<file path="src/rtl/fir_mac_core.sv">
// Time-multiplexed 8-tap FIR: one multiplier walks the delay line once per accepted sample,
// then rounds and saturates the accumulator onto a held output with a one-cycle valid pulse.
module fir_mac_core #(
    parameter int DATA_W    = 8,
    parameter int COEF_W    = 8,
    parameter int TAPS      = 8,
    parameter int ACC_W     = 20,
    parameter int OUT_SHIFT = 6,
    localparam int AW       = (TAPS > 1) ? $clog2(TAPS) : 1
) (
    input  logic                     clk,
    input  logic                     rst_n,
    input  logic                     ena,
    input  logic                     in_valid,
    input  logic signed [DATA_W-1:0] in_sample,
    output logic                     in_ready,
    input  logic                     coef_we,
    input  logic [AW-1:0]            coef_addr,
    input  logic signed [COEF_W-1:0] coef_data,
    output logic                     out_valid,
    output logic signed [DATA_W-1:0] out_sample,
    output logic                     busy
);

    localparam int PW = DATA_W + COEF_W;
    localparam logic signed [ACC_W-1:0] HALF    = ACC_W'(1) << (OUT_SHIFT - 1);
    localparam logic signed [ACC_W-1:0] OUT_MAX = ACC_W'((2 ** (DATA_W - 1)) - 1);
    localparam logic signed [ACC_W-1:0] OUT_MIN = ACC_W'(-(2 ** (DATA_W - 1)));
    localparam logic [AW-1:0]           LAST    = AW'(TAPS - 1);

    typedef enum logic [1:0] {IDLE, MAC, DONE} state_t;

    state_t                    state_q, state_d;
    logic signed [ACC_W-1:0]   acc_q, acc_d;
    logic [AW-1:0]             idx_q, idx_d;
    logic signed [DATA_W-1:0]  x_q [TAPS];
    logic signed [DATA_W-1:0]  x_d [TAPS];
    logic signed [COEF_W-1:0]  coef_q [TAPS];
    logic signed [COEF_W-1:0]  coef_d [TAPS];
    logic signed [DATA_W-1:0]  out_sample_q, out_sample_d;
    logic                      out_valid_q, out_valid_d;

    logic signed [PW-1:0]      prod;
    logic signed [ACC_W-1:0]   prod_ext;
    logic signed [ACC_W-1:0]   rnd;
    logic signed [ACC_W-1:0]   shifted;
    logic signed [DATA_W-1:0]  sat;
    logic                      addr_ok;

    assign prod     = coef_q[idx_q] * x_q[idx_q];
    assign prod_ext = {{(ACC_W - PW){prod[PW-1]}}, prod};
    assign rnd      = acc_q + HALF;
    assign shifted  = rnd >>> OUT_SHIFT;
    assign addr_ok  = 32'(coef_addr) < TAPS;

    assign in_ready   = ena && (state_q == IDLE);
    assign busy       = (state_q != IDLE);
    assign out_valid  = out_valid_q;
    assign out_sample = out_sample_q;

    always_comb begin
        if (shifted > OUT_MAX) begin
            sat = OUT_MAX[DATA_W-1:0];
        end else if (shifted < OUT_MIN) begin
            sat = OUT_MIN[DATA_W-1:0];
        end else begin
            sat = shifted[DATA_W-1:0];
        end
    end

    always_comb begin
        state_d      = state_q;
        acc_d        = acc_q;
        idx_d        = idx_q;
        x_d          = x_q;
        coef_d       = coef_q;
        out_sample_d = out_sample_q;
        out_valid_d  = 1'b0;

        if (ena) begin
            // Applied before the shift so a same-edge sample uses the new coefficient.
            if (coef_we && (state_q == IDLE) && addr_ok) begin
                coef_d[coef_addr] = coef_data;
            end
            case (state_q)
                IDLE: begin
                    if (in_valid) begin
                        for (int i = 1; i < TAPS; i++) begin
                            x_d[i] = x_q[i-1];
                        end
                        x_d[0]  = in_sample;
                        acc_d   = '0;
                        idx_d   = '0;
                        state_d = MAC;
                    end
                end
                MAC: begin
                    acc_d = acc_q + prod_ext;
                    idx_d = idx_q + AW'(1);
                    if (idx_q == LAST) begin
                        state_d = DONE;
                    end
                end
                DONE: begin
                    out_sample_d = sat;
                    out_valid_d  = 1'b1;
                    state_d      = IDLE;
                end
                default: state_d = IDLE;
            endcase
        end
    end

    always_ff @(posedge clk) begin
        if (!rst_n) begin
            state_q      <= IDLE;
            acc_q        <= '0;
            idx_q        <= '0;
            out_sample_q <= '0;
            out_valid_q  <= 1'b0;
            for (int i = 0; i < TAPS; i++) begin
                x_q[i]    <= '0;
                coef_q[i] <= '0;
            end
            coef_q[0] <= COEF_W'(1 << OUT_SHIFT);
        end else begin
            state_q      <= state_d;
            acc_q        <= acc_d;
            idx_q        <= idx_d;
            out_sample_q <= out_sample_d;
            out_valid_q  <= out_valid_d;
            for (int i = 0; i < TAPS; i++) begin
                x_q[i]    <= x_d[i];
                coef_q[i] <= coef_d[i];
            end
        end
    end

endmodule

</file>
<file path="config.mk">
export PLATFORM = asap7
export DESIGN_NAME = fir_mac_core
export DESIGN_NICKNAME = d
export VERILOG_FILES = /design/src/rtl/fir_mac_core.sv
export SDC_FILE = /design/constraint.sdc
export NUM_CORES = 1
export LEC_CHECK = 0
export ABC_AREA = 0
export CAP_MARGIN = 20
export CORE_MARGIN = 1
export CORE_UTILIZATION = 33
export CORNER = TC
export DETAILED_ROUTE_END_ITERATION = 10
export DONT_BUFFER_PORTS = 1
export PLACE_DENSITY = 0.55
export SETUP_SLACK_MARGIN = 2.0
export SLEW_MARGIN = 15
export SYNTH_ARGS = -nofsm -noshare
export SYNTH_HDL_FRONTEND = slang
export SYNTH_SLANG_ARGS = --single-unit
</file>
<file path="constraint.sdc">
# times in ps, capacitances in fF
create_clock -name clk -period 2820 [get_ports clk]
set_input_delay 0 -clock clk [delete_from_list [all_inputs] [get_ports clk]]
set_output_delay 0 -clock clk [all_outputs]
set_load 1 [all_outputs]
</file>
==> Word-level counts from Yosys, hierarchy flattened <==
Index checks and enable logic that the tools add are counted.
{ "classes": {"n_addsub": 3, "n_mul": 1, "n_lt_le_gt_ge": 5, "n_eq_ne": 5, "muxes": 19, "bitwise": 2, "n_reduce_logical": 12} }
{ "ops": {"columns": ["cell", "count"], "rows": [
  ["64-bit bitwise mux", 1],
  ["8-bit two-way mux", 7],
  ["8-bit binary-select mux with 3-bit select", 2],
  ["20-bit one-hot mux with 2 select lines", 1],
  ["8-bit demux with 3-bit select", 1],
  ["20-bit by 16-bit adder with 20-bit output", 1],
  ["20-bit by 7-bit adder with 20-bit output, second input constant", 1],
  ["20-bit two-way mux", 1],
  ["8-bit by 8-bit multiplier with 16-bit output", 1],
  ["14-bit by 8-bit greater-than comparator with 1-bit output, second input constant", 1],
  ["14-bit by 8-bit less-than comparator with 1-bit output, second input constant", 1],
  ["3-bit AND reduction", 3],
  ["4-bit greater-or-equal comparator, second input constant", 2],
  ["3-bit NOT with 4-bit output", 2],
  ["3-bit one-hot mux with 2 select lines", 1],
  ["2-bit AND reduction", 3],
  ["4-bit by 1-bit less-than comparator with 1-bit output, second input constant", 1],
  ["2-bit two-way mux", 2],
  ["2-bit != test, second input constant", 2],
  ["2-bit one-hot mux with 2 select lines", 1],
  ["2-bit nonzero test", 2],
  ["3-bit by 1-bit adder with 3-bit output, second input constant", 1],
  ["3-bit equality test, second input constant", 1],
  ["1-bit logical AND", 3],
  ["other kinds (5)", 5]
]} }
{ "word_totals": {"regBits": 162, "input_bits": 24, "out_inout_bits": 11, "elab_cells": 68} }

==> Logic depth before layout (Yosys ltp) <==
Gate-level depths: netlist of run 1.
{ "logic_depth": {"ltp_word": 7, "depth_mapped": 33, "mapped_depth_nobuf": 27} }

==> Least setup slack after synthesis of run 1 <==
No wires, ideal clock.
{ "synth_path": {"kind": "register to register", "from": "register idx_q[0]", "to": "register acc_q[18]", "setup_time_ps": 17.5, "arrival_time_ps": 1049.8, "required_time_ps": 2802.5, "slack_ps": 1752.6, "path_stages_with_launch": 33, "path_buffers": 6, "synth_period_minus_slack_ps": 1067.4, "path_cell_list": "DFFHQNx1 > BUFx4f > BUFx3 > BUFx2 > BUFx2 > BUFx2 > NAND2x1 > OA211x2 > OR3x1 > OA21x2 > BUFx2 > NAND2x1 > FAx1 > FAx1 > XNOR2x2 > FAx1 > OR3x1 > NAND2x1 > FAx1 > INVx1 > FAx1 > INVx1 > FAx1 > OA21x2 > AO21x1 > NAND2x1 > AND4x1 > OR4x1 > OA22x2 > MAJx2 > OA222x2 > AND4x1 > OR3x1"} }
{ "synth_between": {"elab_chain_len": 7, "elab_cells_between_ends": 10, "cone_classes": "1 x add/sub; 1 x mul; 7 x mux; 1 x bitwise"} }
{ "synth_lines": {"columns": ["item", "line_no", "source"], "rows": [
  ["start: declaration", "35", "logic [AW-1:0] idx_q, idx_d;"],
  ["start signal: assignment", "129", "idx_q <= idx_d;"],
  ["3-bit NOT with 4-bit output (implied by the code) *", "50", "assign prod = coef_q[idx_q] * x_q[idx_q];"],
  ["8-bit binary-select mux with 3-bit select", "50", null],
  ["8-bit two-way mux (implied by the code) (2 in series)", "50", null],
  ["8-bit by 8-bit multiplier with 16-bit output *", "50", null],
  ["20-bit by 16-bit adder with 20-bit output *", "98", "acc_d = acc_q + prod_ext;"],
  ["20-bit one-hot mux with 2 select lines *", "85", "case (state_q)"],
  ["end signal: assignment", "117", "acc_q <= '0;"],
  ["end signal: assignment", "128", "acc_q <= acc_d;"],
  ["end: declaration", "34", "logic signed [ACC_W-1:0] acc_q, acc_d;"]
]} }
Mark *: on every way between the ends. The rest lies on a longest branch, timed or not. The select of a mux whose other input is x is not followed.
A chain may end at the register's enable or synchronous reset.

==> Worst setup path in the final report of run 1 <==
Same ends and word-level chain as after synthesis.

==> metrics, run 1 <==
status finished clean; leakage 178 nW; Switching Fraction 32.5%; adder-cell share of the synthesized area between 8 and 9%; RSZ-0062 raised after global routing false; Worst path max stage delay 131 ps; Area contributors post-synth DFFHQNx1 (28%), OA211x2 (13%), NAND2x1 (8.9%); CTS tree built; antenna cells 0; post-layout util 36.3%; Synth Instances 1394; fin. max-slew vios 0; Clock Path Buffers 2; combinational share of power 32.0%; total net switching power between 0.07 and 0.08 mW; routability cong. 0.548; CP max FO 52; register area share after synthesis 27.8%; CTS root buf BUFx8; internal power 0.163 mW; Crit Path Category flop to flop; register bit count reported by yosys 162; chip height 24.7 µm; power share of the sequential group 31.4%; max_cap viols 0; vias in the first global route 10610; asr flop ratio synth 0%; Fmax about 870 MHz; ys flop type DFFHQNx1; Starting Density 33.5%; Critical Path Source Type flop; Iteration-0 DRC Markers 314; detailed-route wire length around 3400 µm; WL/cell 2.14 µm; largest family of logic cells by synthesized area compound AO/OA/AOI/OAI gates; Worst IR Drop VDD 0.458 mV; Pre-antenna DRT Iters 4; Syn Nets 1481; Mapped Avg Cell Area ~0.12 µm²; Final Hold Fails 0; Top Family by Delay on Critical Path adder cells; Core ar. approximately 510 µm²; clock network power share a little over a third; worst-skew pair later-pin latency between 80 and 90 ps; Slowest-stage cell, CP DFFHQNx3; post-synthesis simple-gate area fraction approximately a fifth; DR DRC count 0; Slew headroom 24.3%; compound-cell area share of the yosys netlist between 20% and 30%; post-route clock period utilization between 40% and 50%; final setup TNS 0 ps; count of final setup violators 0; DP Area 167 µm²; antenna viol nets, final 0; Clk pin slew, worst setup/hold paths ~15 ps; Power per Cell Area 1310 mW/mm²; GRT Util Overall 6.90%; Finished Cell Area 184 µm²; Port-buffer cells 0; chip width 24.7 µm; crit-path most repeated cell FAx1; area grow syn2layout 8.29%; post-route worst setup slack 1673 ps; CP Data Required Time 2893 ps; WP data arrival 1220 ps; ratio of cells with drive above 1 in the final layout 40.4%; Hold WC Path Type primary input to flop; top-area cell type share of the netlist area 27.8%; Row Count 83; postcts setup bufs 0; top-level port count 35; Layout Nets 1507; Worst Skew 10.3 ps; DR vias 11721; Post-Place Setup Slack 1682 ps; Yosys top cell by area DFFHQNx1; Synth Cell Area 170 µm²; clock sink count 162; minimum clock period about 1100 ps; CP Capture Type flop; xor/xnor share of the synthesized area 7.93%; WP buf/inv 5; warnings from Yosys 1; largest net degree at the start of global routing 166; H-tree levels 4; die area 610 µm²; unique cell type count in the Yosys netlist 39; DP Wirelength 2290 µm; TritonCTS Buffers 17; actual slew at the worst max-slew pin 242 ps; via density per instance 7.33; global route total overflow 0; global-route wire length before repair 5430 µm
## power groups by stage
stage / Clock [mW] / Sequential, mW / Combinational, mW
floorplan: 0 / 0.0771 / 0.0709
global placement: 0 / 0.0780 / 0.0726
detailed placement: 0 / 0.0780 / 0.0732
CTS: 0.0893 / 0.0759 / 0.0774
global route: 0.0916 / 0.0759 / 0.0811
finish: 0.0881 / 0.0758 / 0.0772
## path summary, 6_finish.rpt
| path | start | end | slack, ps | depth (start not counted) |
|---|---|---|---|---|
| setup / recovery | idx_q[0] | acc_q[18] | 1673 | 26 |
| hold / removal | rst_n | coef_q[62] | 0.3 | 4 |
| setup reg to reg | idx_q[0] | acc_q[18] | 1673 | 26 |
| hold reg to reg | x_q[18] | x_q[10] | 74 | 2 |
## synthesized netlist by cell type, drive strengths merged, types with 6 or more instances
master	count
INV	206
OA211	196
NAND2	173
DFFHQN	162
BUF	103
AND2	86
AO21	85
XNOR2	66
FA	63
OR3	44
OA21	23
AO32	19
NOR2	18
OAI21	18
OR2	18
XOR2	18
MAJ	17
AND3	12
AND4	12
OR4	9
NOR3	8
AOI21	6
## worst min-delay path, delay by kind of cell
kind                   cells  cell delay, ps
buffers and inverters      3              76
and+or+nand+nor            1              16
## cells by family (layout without fill, tap and decap cells)
kind of cell | after synthesis | after routing
AO/OA/AOI/OAI | 373 | 373
XOR/XNOR | 84 | 84
adder cells (fa/ha/maj) | 80 | 80
buffers and inverters | 309 | 348
flip-flops | 162 | 162
AND/OR/NAND/NOR | 386 | 386
## cell usage in the layout, fill, tap and decap left out, types with 3 or more instances in the layout
cell	synthesis	layout
NAND2x1	173	173
OA21x2	23	23
OR3x1	44	44
XNOR2x2	65	65
BUFx16f	0	16
AND2x2	86	86
OA22x2	3	3
BUFx2	92	102
XOR2x2	18	18
AO32x1	19	19
AOI21x1	6	6
AO211x2	3	3
AND3x1	12	12
OR4x1	9	9
OAI21x1	18	18
FAx1	63	63
AO21x1	85	85
AND4x1	12	12
AOI211x1	5	5
OR5x1	3	3
OR2x2	18	18
MAJx2	17	17
AND5x1	3	3
INVx6	0	3
OAI22x1	3	3
OA211x2	196	196
DFFHQNx1	162	160
NOR2x1	18	18
NOR3x1	8	8
CKINVDCx8	0	3
BUFx3	5	5
INVx1	206	206
AO22x1	3	3
## flip-flops by register name (all words and copies together) (netlist names)
| signal | cells |
|---|---|
| state_q | 2 |
| x_q | 64 |
| coef_q | 64 |
| out_valid | 1 |
| acc_q | 20 |
| out_sample | 8 |
| idx_q | 3 |
## repair_timing
item | CTS | global route
hold buffers | 103 | 0
endpoints found under the hold margin | 162 | 0
endpoints found under the setup margin | 0 | 0
## layer usage
layer / GRT usage, % / share of wire, % / vias up / wire, µm
M6: 0 / 0 / 0 / 0
M3: 13.2 / 48 / 418 / 1650
M4: 1.65 / 5.4 / 41 / 186
M1: - / - / 4587 / -
M5: 1.76 / 1.7 / 0 / 57
M2: 17.1 / 45 / 6675 / 1530
M7: 0 / 0 / - / 0
## metrics by stage
stage | hold slack [ps] | power (mW) | instances
CTS | 3.68 | 0.243 | 1597
global placement | 8.18 | 0.151 | 1462
finish | 0.319 | 0.241 | 1599
global route | 2.55 | 0.249 | 1599
detailed placement | 6.11 | 0.151 | 1462
floorplan | 18.1 | 0.148 | 1394
## layout make-up
type | count | area (µm²)
Fill cell | 2403 | 323
Multi-Input combinational cell | 923 | 106
Sequential cell | 162 | 47.3
Inverter | 206 | 9.01
Timing Repair Buffer | 110 | 8.34
Clock buffer | 19 | 6.18
Tap cell | 166 | 4.84
Clock inverter | 13 | 2.86
(Power assumes the default switching activity.)
==> run 2: changes to the inputs <==
--- a/config.mk
+++ b/config.mk
@@ -5,7 +5,7 @@
 export SDC_FILE = /design/constraint.sdc
 export NUM_CORES = 1
 export LEC_CHECK = 0
-export ABC_AREA = 0
+export ABC_AREA = 1
 export CAP_MARGIN = 20
 export CORE_MARGIN = 1
 export CORE_UTILIZATION = 33
==> constraint.sdc (replaced) <==
# times in ps, capacitances in fF
create_clock -name clk -period 1170 [get_ports clk]
set_input_delay 0 -clock clk [delete_from_list [all_inputs] [get_ports clk]]
set_output_delay 0 -clock clk [all_outputs]
set_load 1 [all_outputs]
==> metrics, run 2 <==
register bit count reported by yosys 162; post-synthesis simple-gate area fraction 22.7%; die area 611 µm²; post-route clock period utilization ~85%; WL/cell 2.03 µm; CP max FO 20; commonest cells in the netlist INVx1 (296), NAND2x1 (203), DFFHQNx1 (162); chip width approximately 25 µm; top-level port count 35; Final Hold Fails 0; Worst R2R Setup Slack 173 ps; DR DRC count 0; Clk pin slew, worst setup/hold paths 15 ps; origin of the worst min-delay path coef_data[4]; WP data arrival ~1100 ps; antenna cells 0; Mapped Avg Cell Area between 0.1 and 0.15 µm²; vias in the first global route around 11000; GRT Util Overall 6.79%; top-area cell type share of the netlist area 27.7%; RSZ-0062 raised after global routing false; via density per instance 6.86; register area share after synthesis about 28%; ys flop type DFFHQNx1; chip height 24.7 µm; Critical Path Source Type flop; global route total overflow 0; worst-skew pair later-pin latency between 80 and 90 ps; Area contributors post-synth DFFHQNx1 (28%), NAND2x1 (10%), OA211x2 (8.8%); CTS root buf BUFx8; CP Launch Point idx_q[2]; warnings from Yosys 1; largest net degree at the start of global routing 143; fin. max-slew vios 35; Iteration-0 DRC Markers between 200 and 300; clock sink count 162; routability cong. 0.560; largest family of logic cells by synthesized area compound AO/OA/AOI/OAI gates; cts hold-fix bufs 65; Starting Density 33.5%; violations in the final reports slew limit; max_cap viols 0; count of final setup violators 0; adder-cell share of the synthesized area 7.86%; minimum clock period 997 ps; Top Family by Delay on Critical Path adder cells; H-tree levels 4; actual slew at the worst max-slew pin 345 ps; xor/xnor share of the synthesized area under 10%; global-route wire length before repair 5350 µm; WP buf/inv 7; Top Registers coef_q (64), x_q (64), acc_q (20); Pre-antenna DRT Iters 4; Fmax ~1000 MHz; Clock Path Buffers 2; Row Count slightly above 80; most common cell in the netlist INVx1; unique cell type count in the Yosys netlist 41; Power Total approximately 0.53 mW; leading cell types in the layout, fill and taps excluded INVx1 (296), NAND2x1 (203), DFFHQNx1 (161); postcts setup bufs 0; Crit Path Category flop to flop; reg2reg start idx_q[2]; Yosys top cell by area DFFHQNx1; CP Data Required Time between 1000 and 1500 ps; Core ar. 508 µm²; leakage 169 nW; Layout Nets 1558; Synth Cell Area roughly 170 µm²; ratio of cells with drive above 1 in the final layout just under 30%; CP Capture Type flop; Hold WC Path Type primary input to flop; DR vias 11315; Syn Nets 1546; TritonCTS Buffers 17; status complete, but fails checks; Worst IR Drop VDD roughly 1.1 mV; asr flop ratio synth 0%; DP Wirelength 2370 µm; Port-buffer cells 0; Worst Skew 15.1 ps; Worst path max stage delay 89 ps; antenna viol nets, final 0; final setup TNS 0 ps; detailed-route wire length 3360 µm; compound-cell area share of the yosys netlist about a quarter; area grow syn2layout 7.31%; Power per Cell Area 2890 mW/mm²; Slew headroom -7.78%; CTS tree built; Slowest-stage cell, CP INVx1; commonest non-fill, non-tap cell in the layout INVx1; Synth Instances 1459
==> run 2: power by group <==
| part | leakage, nW | switching (mW) | total (mW) | internal (mW) |
|---|---|---|---|---|
| logic | 122 | 0.0792 | 0.139 | 0.0599 |
| clock network | 11.7 | 0.0836 | 0.207 | 0.123 |
| registers | 35.9 | 0.00604 | 0.181 | 0.175 |
| total | 169 | 0.169 | 0.528 | 0.359 |
==> run 2: kinds of logic (layout without fill, tap and decap cells) <==
group | Yosys count | count (layout)
AND/OR/NAND/NOR | 426 | 426
buffers and inverters | 387 | 412
AO/OA/AOI/OAI | 358 | 358
flip-flops | 162 | 162
adder cells (fa/ha/maj) | 67 | 67
XOR/XNOR | 59 | 59
==> run 2: worst reg2reg max path, delay by kind of cell, from the launching register on <==
family / cells / stage delay (ps)
compound gates: 8 / 231
simple gates: 8 / 162
buf+inv: 7 / 251
xor+xnor: 1 / 35
fa+ha+maj: 5 / 258
flops: 1 / 49
==> run 2: worst paths after layout <==
path	to	cells past startpoint
setup / recovery	acc_q[18]	29
hold / removal	coef_q[20]	4
setup reg to reg	acc_q[18]	29
hold reg to reg	out_sample[0]	1
==> run 2: per-stage QoR <==
step                hold WS [ps]  instances  util, %  worst slack [ps]  instance area [µm²]
floorplan                   16.8       1459        -               222                  170
global placement            19.5       1546     33.2               184                  169
detailed placement          19.6       1546     33.2               178                  169
CTS                         2.18       1643     35.8               168                  182
global route                3.01       1650     36.0               117                  183
finish                      3.52       1650     36.0               173                  183
==> run 2: metal layers <==
metal | global-route usage [%] | wire length, µm
M3 | 13.8 | 1680
M5 | 1.32 | 47
M7 | 0 | 0
M6 | 0 | 0
M2 | 16.4 | 1480
M4 | 1.42 | 148
==> run 2: cell type report <==
cell class / instances / area (µm²)
repair buffers: 77 / 6.11
multi-input cells: 910 / 102
well taps: 166 / 4.84
fillers: 2396 / 326
inverters: 303 / 13.4
clock inverters: 11 / 2.30
flip-flops and latches: 162 / 47.3
clock buffers: 21 / 6.42
==> run 3: changes to the inputs <==
--- a/config.mk
+++ b/config.mk
@@ -6,13 +6,12 @@
 export NUM_CORES = 1
 export LEC_CHECK = 0
 export ABC_AREA = 1
-export CAP_MARGIN = 20
 export CORE_MARGIN = 1
 export CORE_UTILIZATION = 33
 export CORNER = TC
 export DETAILED_ROUTE_END_ITERATION = 10
 export DONT_BUFFER_PORTS = 1
-export PLACE_DENSITY = 0.55
+export PLACE_DENSITY = 0.56
 export SETUP_SLACK_MARGIN = 2.0
 export SLEW_MARGIN = 15
 export SYNTH_ARGS = -nofsm -noshare
==> metrics, run 3 (synthesis results as in run 2) <==
WP buf/inv 7; Final Hold Fails 17; Slowest-stage cell, CP DFFHQNx2; antenna viol nets, final 0; detailed-route wire length 3300 µm; chip width 24.7 µm; global-route wire length before repair ~5300 µm; top sig layer M5; M4 WL 181 µm; ratio of cells with drive above 1 in the final layout 29.0%; CP Data Required Time 1238 ps; Core ar. 508 µm²; RSZ-0062 raised after global routing false; Fmax around 940 MHz; FF-to-FF path depth 32; status complete, but fails checks; via density per instance 6.83; routability cong. 0.547; fillers ~2500; DP Area 169 µm²; M2 Wirelength 1420 µm; CP max FO 44; WHS -2.95 ps; Iteration-0 DRC Markers 310; largest net degree at the start of global routing 142; Pre-antenna DRT Iters 4; post-layout util approximately 36%; minimum clock period 1061 ps; Starting Density 33.5%; Clock Path Buffers 2; Slew headroom -10.0%; count of final setup violators 0; leakage ~170 nW; Top Registers coef_q (64), x_q (64), acc_q (20); Power per Cell Area 2830 mW/mm²; DR WL M3 1660 µm; leading cell types in the layout, fill and taps excluded INVx1 (296), NAND2x1 (203), DFFHQNx1 (161); Worst path max stage delay around 110 ps; Top Family by Delay on Critical Path compound AO/OA/AOI/OAI gates; commonest non-fill, non-tap cell in the layout INVx1; die area 611 µm²; CTS root buf BUFx8; DR vias 11229; Layout Nets 1554; Worst IR Drop VDD 1.37 mV; post-route worst setup slack approximately 110 ps; Power Total 0.511 mW; postcts setup bufs 0; post-route clock period utilization 90.7%; global route total overflow 0; crit-path most repeated cell INVx1; CP Capture Type flop; max_cap viols 0; clock sink count 162; worst-skew pair later-pin latency 87 ps; Row Count 83; Clk pin slew, worst setup/hold paths 14 ps; DP Wirelength 2330 µm; Post-Place Setup Slack 112 ps; Hold WC Path Type primary input to flop; TritonCTS Buffers 17; Critical Path Source Type flop; GRT Util Overall 6.69%; Finished Cell Area 181 µm²; area grow syn2layout 6.14%; chip height about 25 µm; Critical Path Stages 32; Port-buffer cells 0; Worst Skew 15.9 ps; final setup TNS 0 ps; vias in the first global route ~11000; WL/cell 2.01 µm; violations in the final reports hold timing, slew limit; fin. max-slew vios 46; Crit Path Category flop to flop; final std cells w/o fill 1644; actual slew at the worst max-slew pin between 300 and 400 ps; DR DRC count 0; WHS Path Cells 2; CTS tree built; WP data arrival 1129 ps; top-level port count 35; Placed Instances approximately 1500; antenna cells 0; H-tree levels 4
run 3: final timing paths:
path                 startpoint             to  slack (ps)
setup / recovery       idx_q[0]      acc_q[19]         109
hold / removal            rst_n         x_q[6]          -3
setup reg to reg       idx_q[0]      acc_q[19]         109
hold reg to reg   out_sample[2]  out_sample[2]          61
run 3: layout make-up:
type                    count  area [µm²]  share of cell area (%)
well taps                 166        4.84                    2.68
clock inverters             8        1.04                   0.573
repair buffers             73        5.63                    3.11
inverters                 303        13.4                    7.42
multi-input cells         910         102                    56.7
flip-flops and latches    162        47.3                    26.1
clock buffers              22        6.17                    3.41
run 3: worst reg2reg max path, delay by kind of cell, from the launching register on:
family,cells,stage delay (ps)
AND/OR/NAND/NOR,7,194
buffers and inverters,7,176
XOR/XNOR,2,79
flip-flops,1,110
AO/OA/AOI/OAI,10,247
adder cells (fa/ha/maj),6,244
run 3: timing repair:
item | 4_1_cts | 5_1_grt
setup endpoints to repair | 0 | 0
hold endpoints to repair | 146 | 8
hold buffers | 65 | 2
run 3: metal layers:
layer,up-vias,GRT usage (%)
M4,37,1.63
M2,6347,15.9
M3,335,13.8
M1,4510,-
M6,0,0
M7,-,0
M5,0,1.11
run 3: power breakdown:
group	switching [mW]	internal [mW]	leakage, nW
clock	0.0762	0.115	10.7
sequential	0.00669	0.176	35.9
combinational	0.0776	0.0597	121
total	0.161	0.350	167
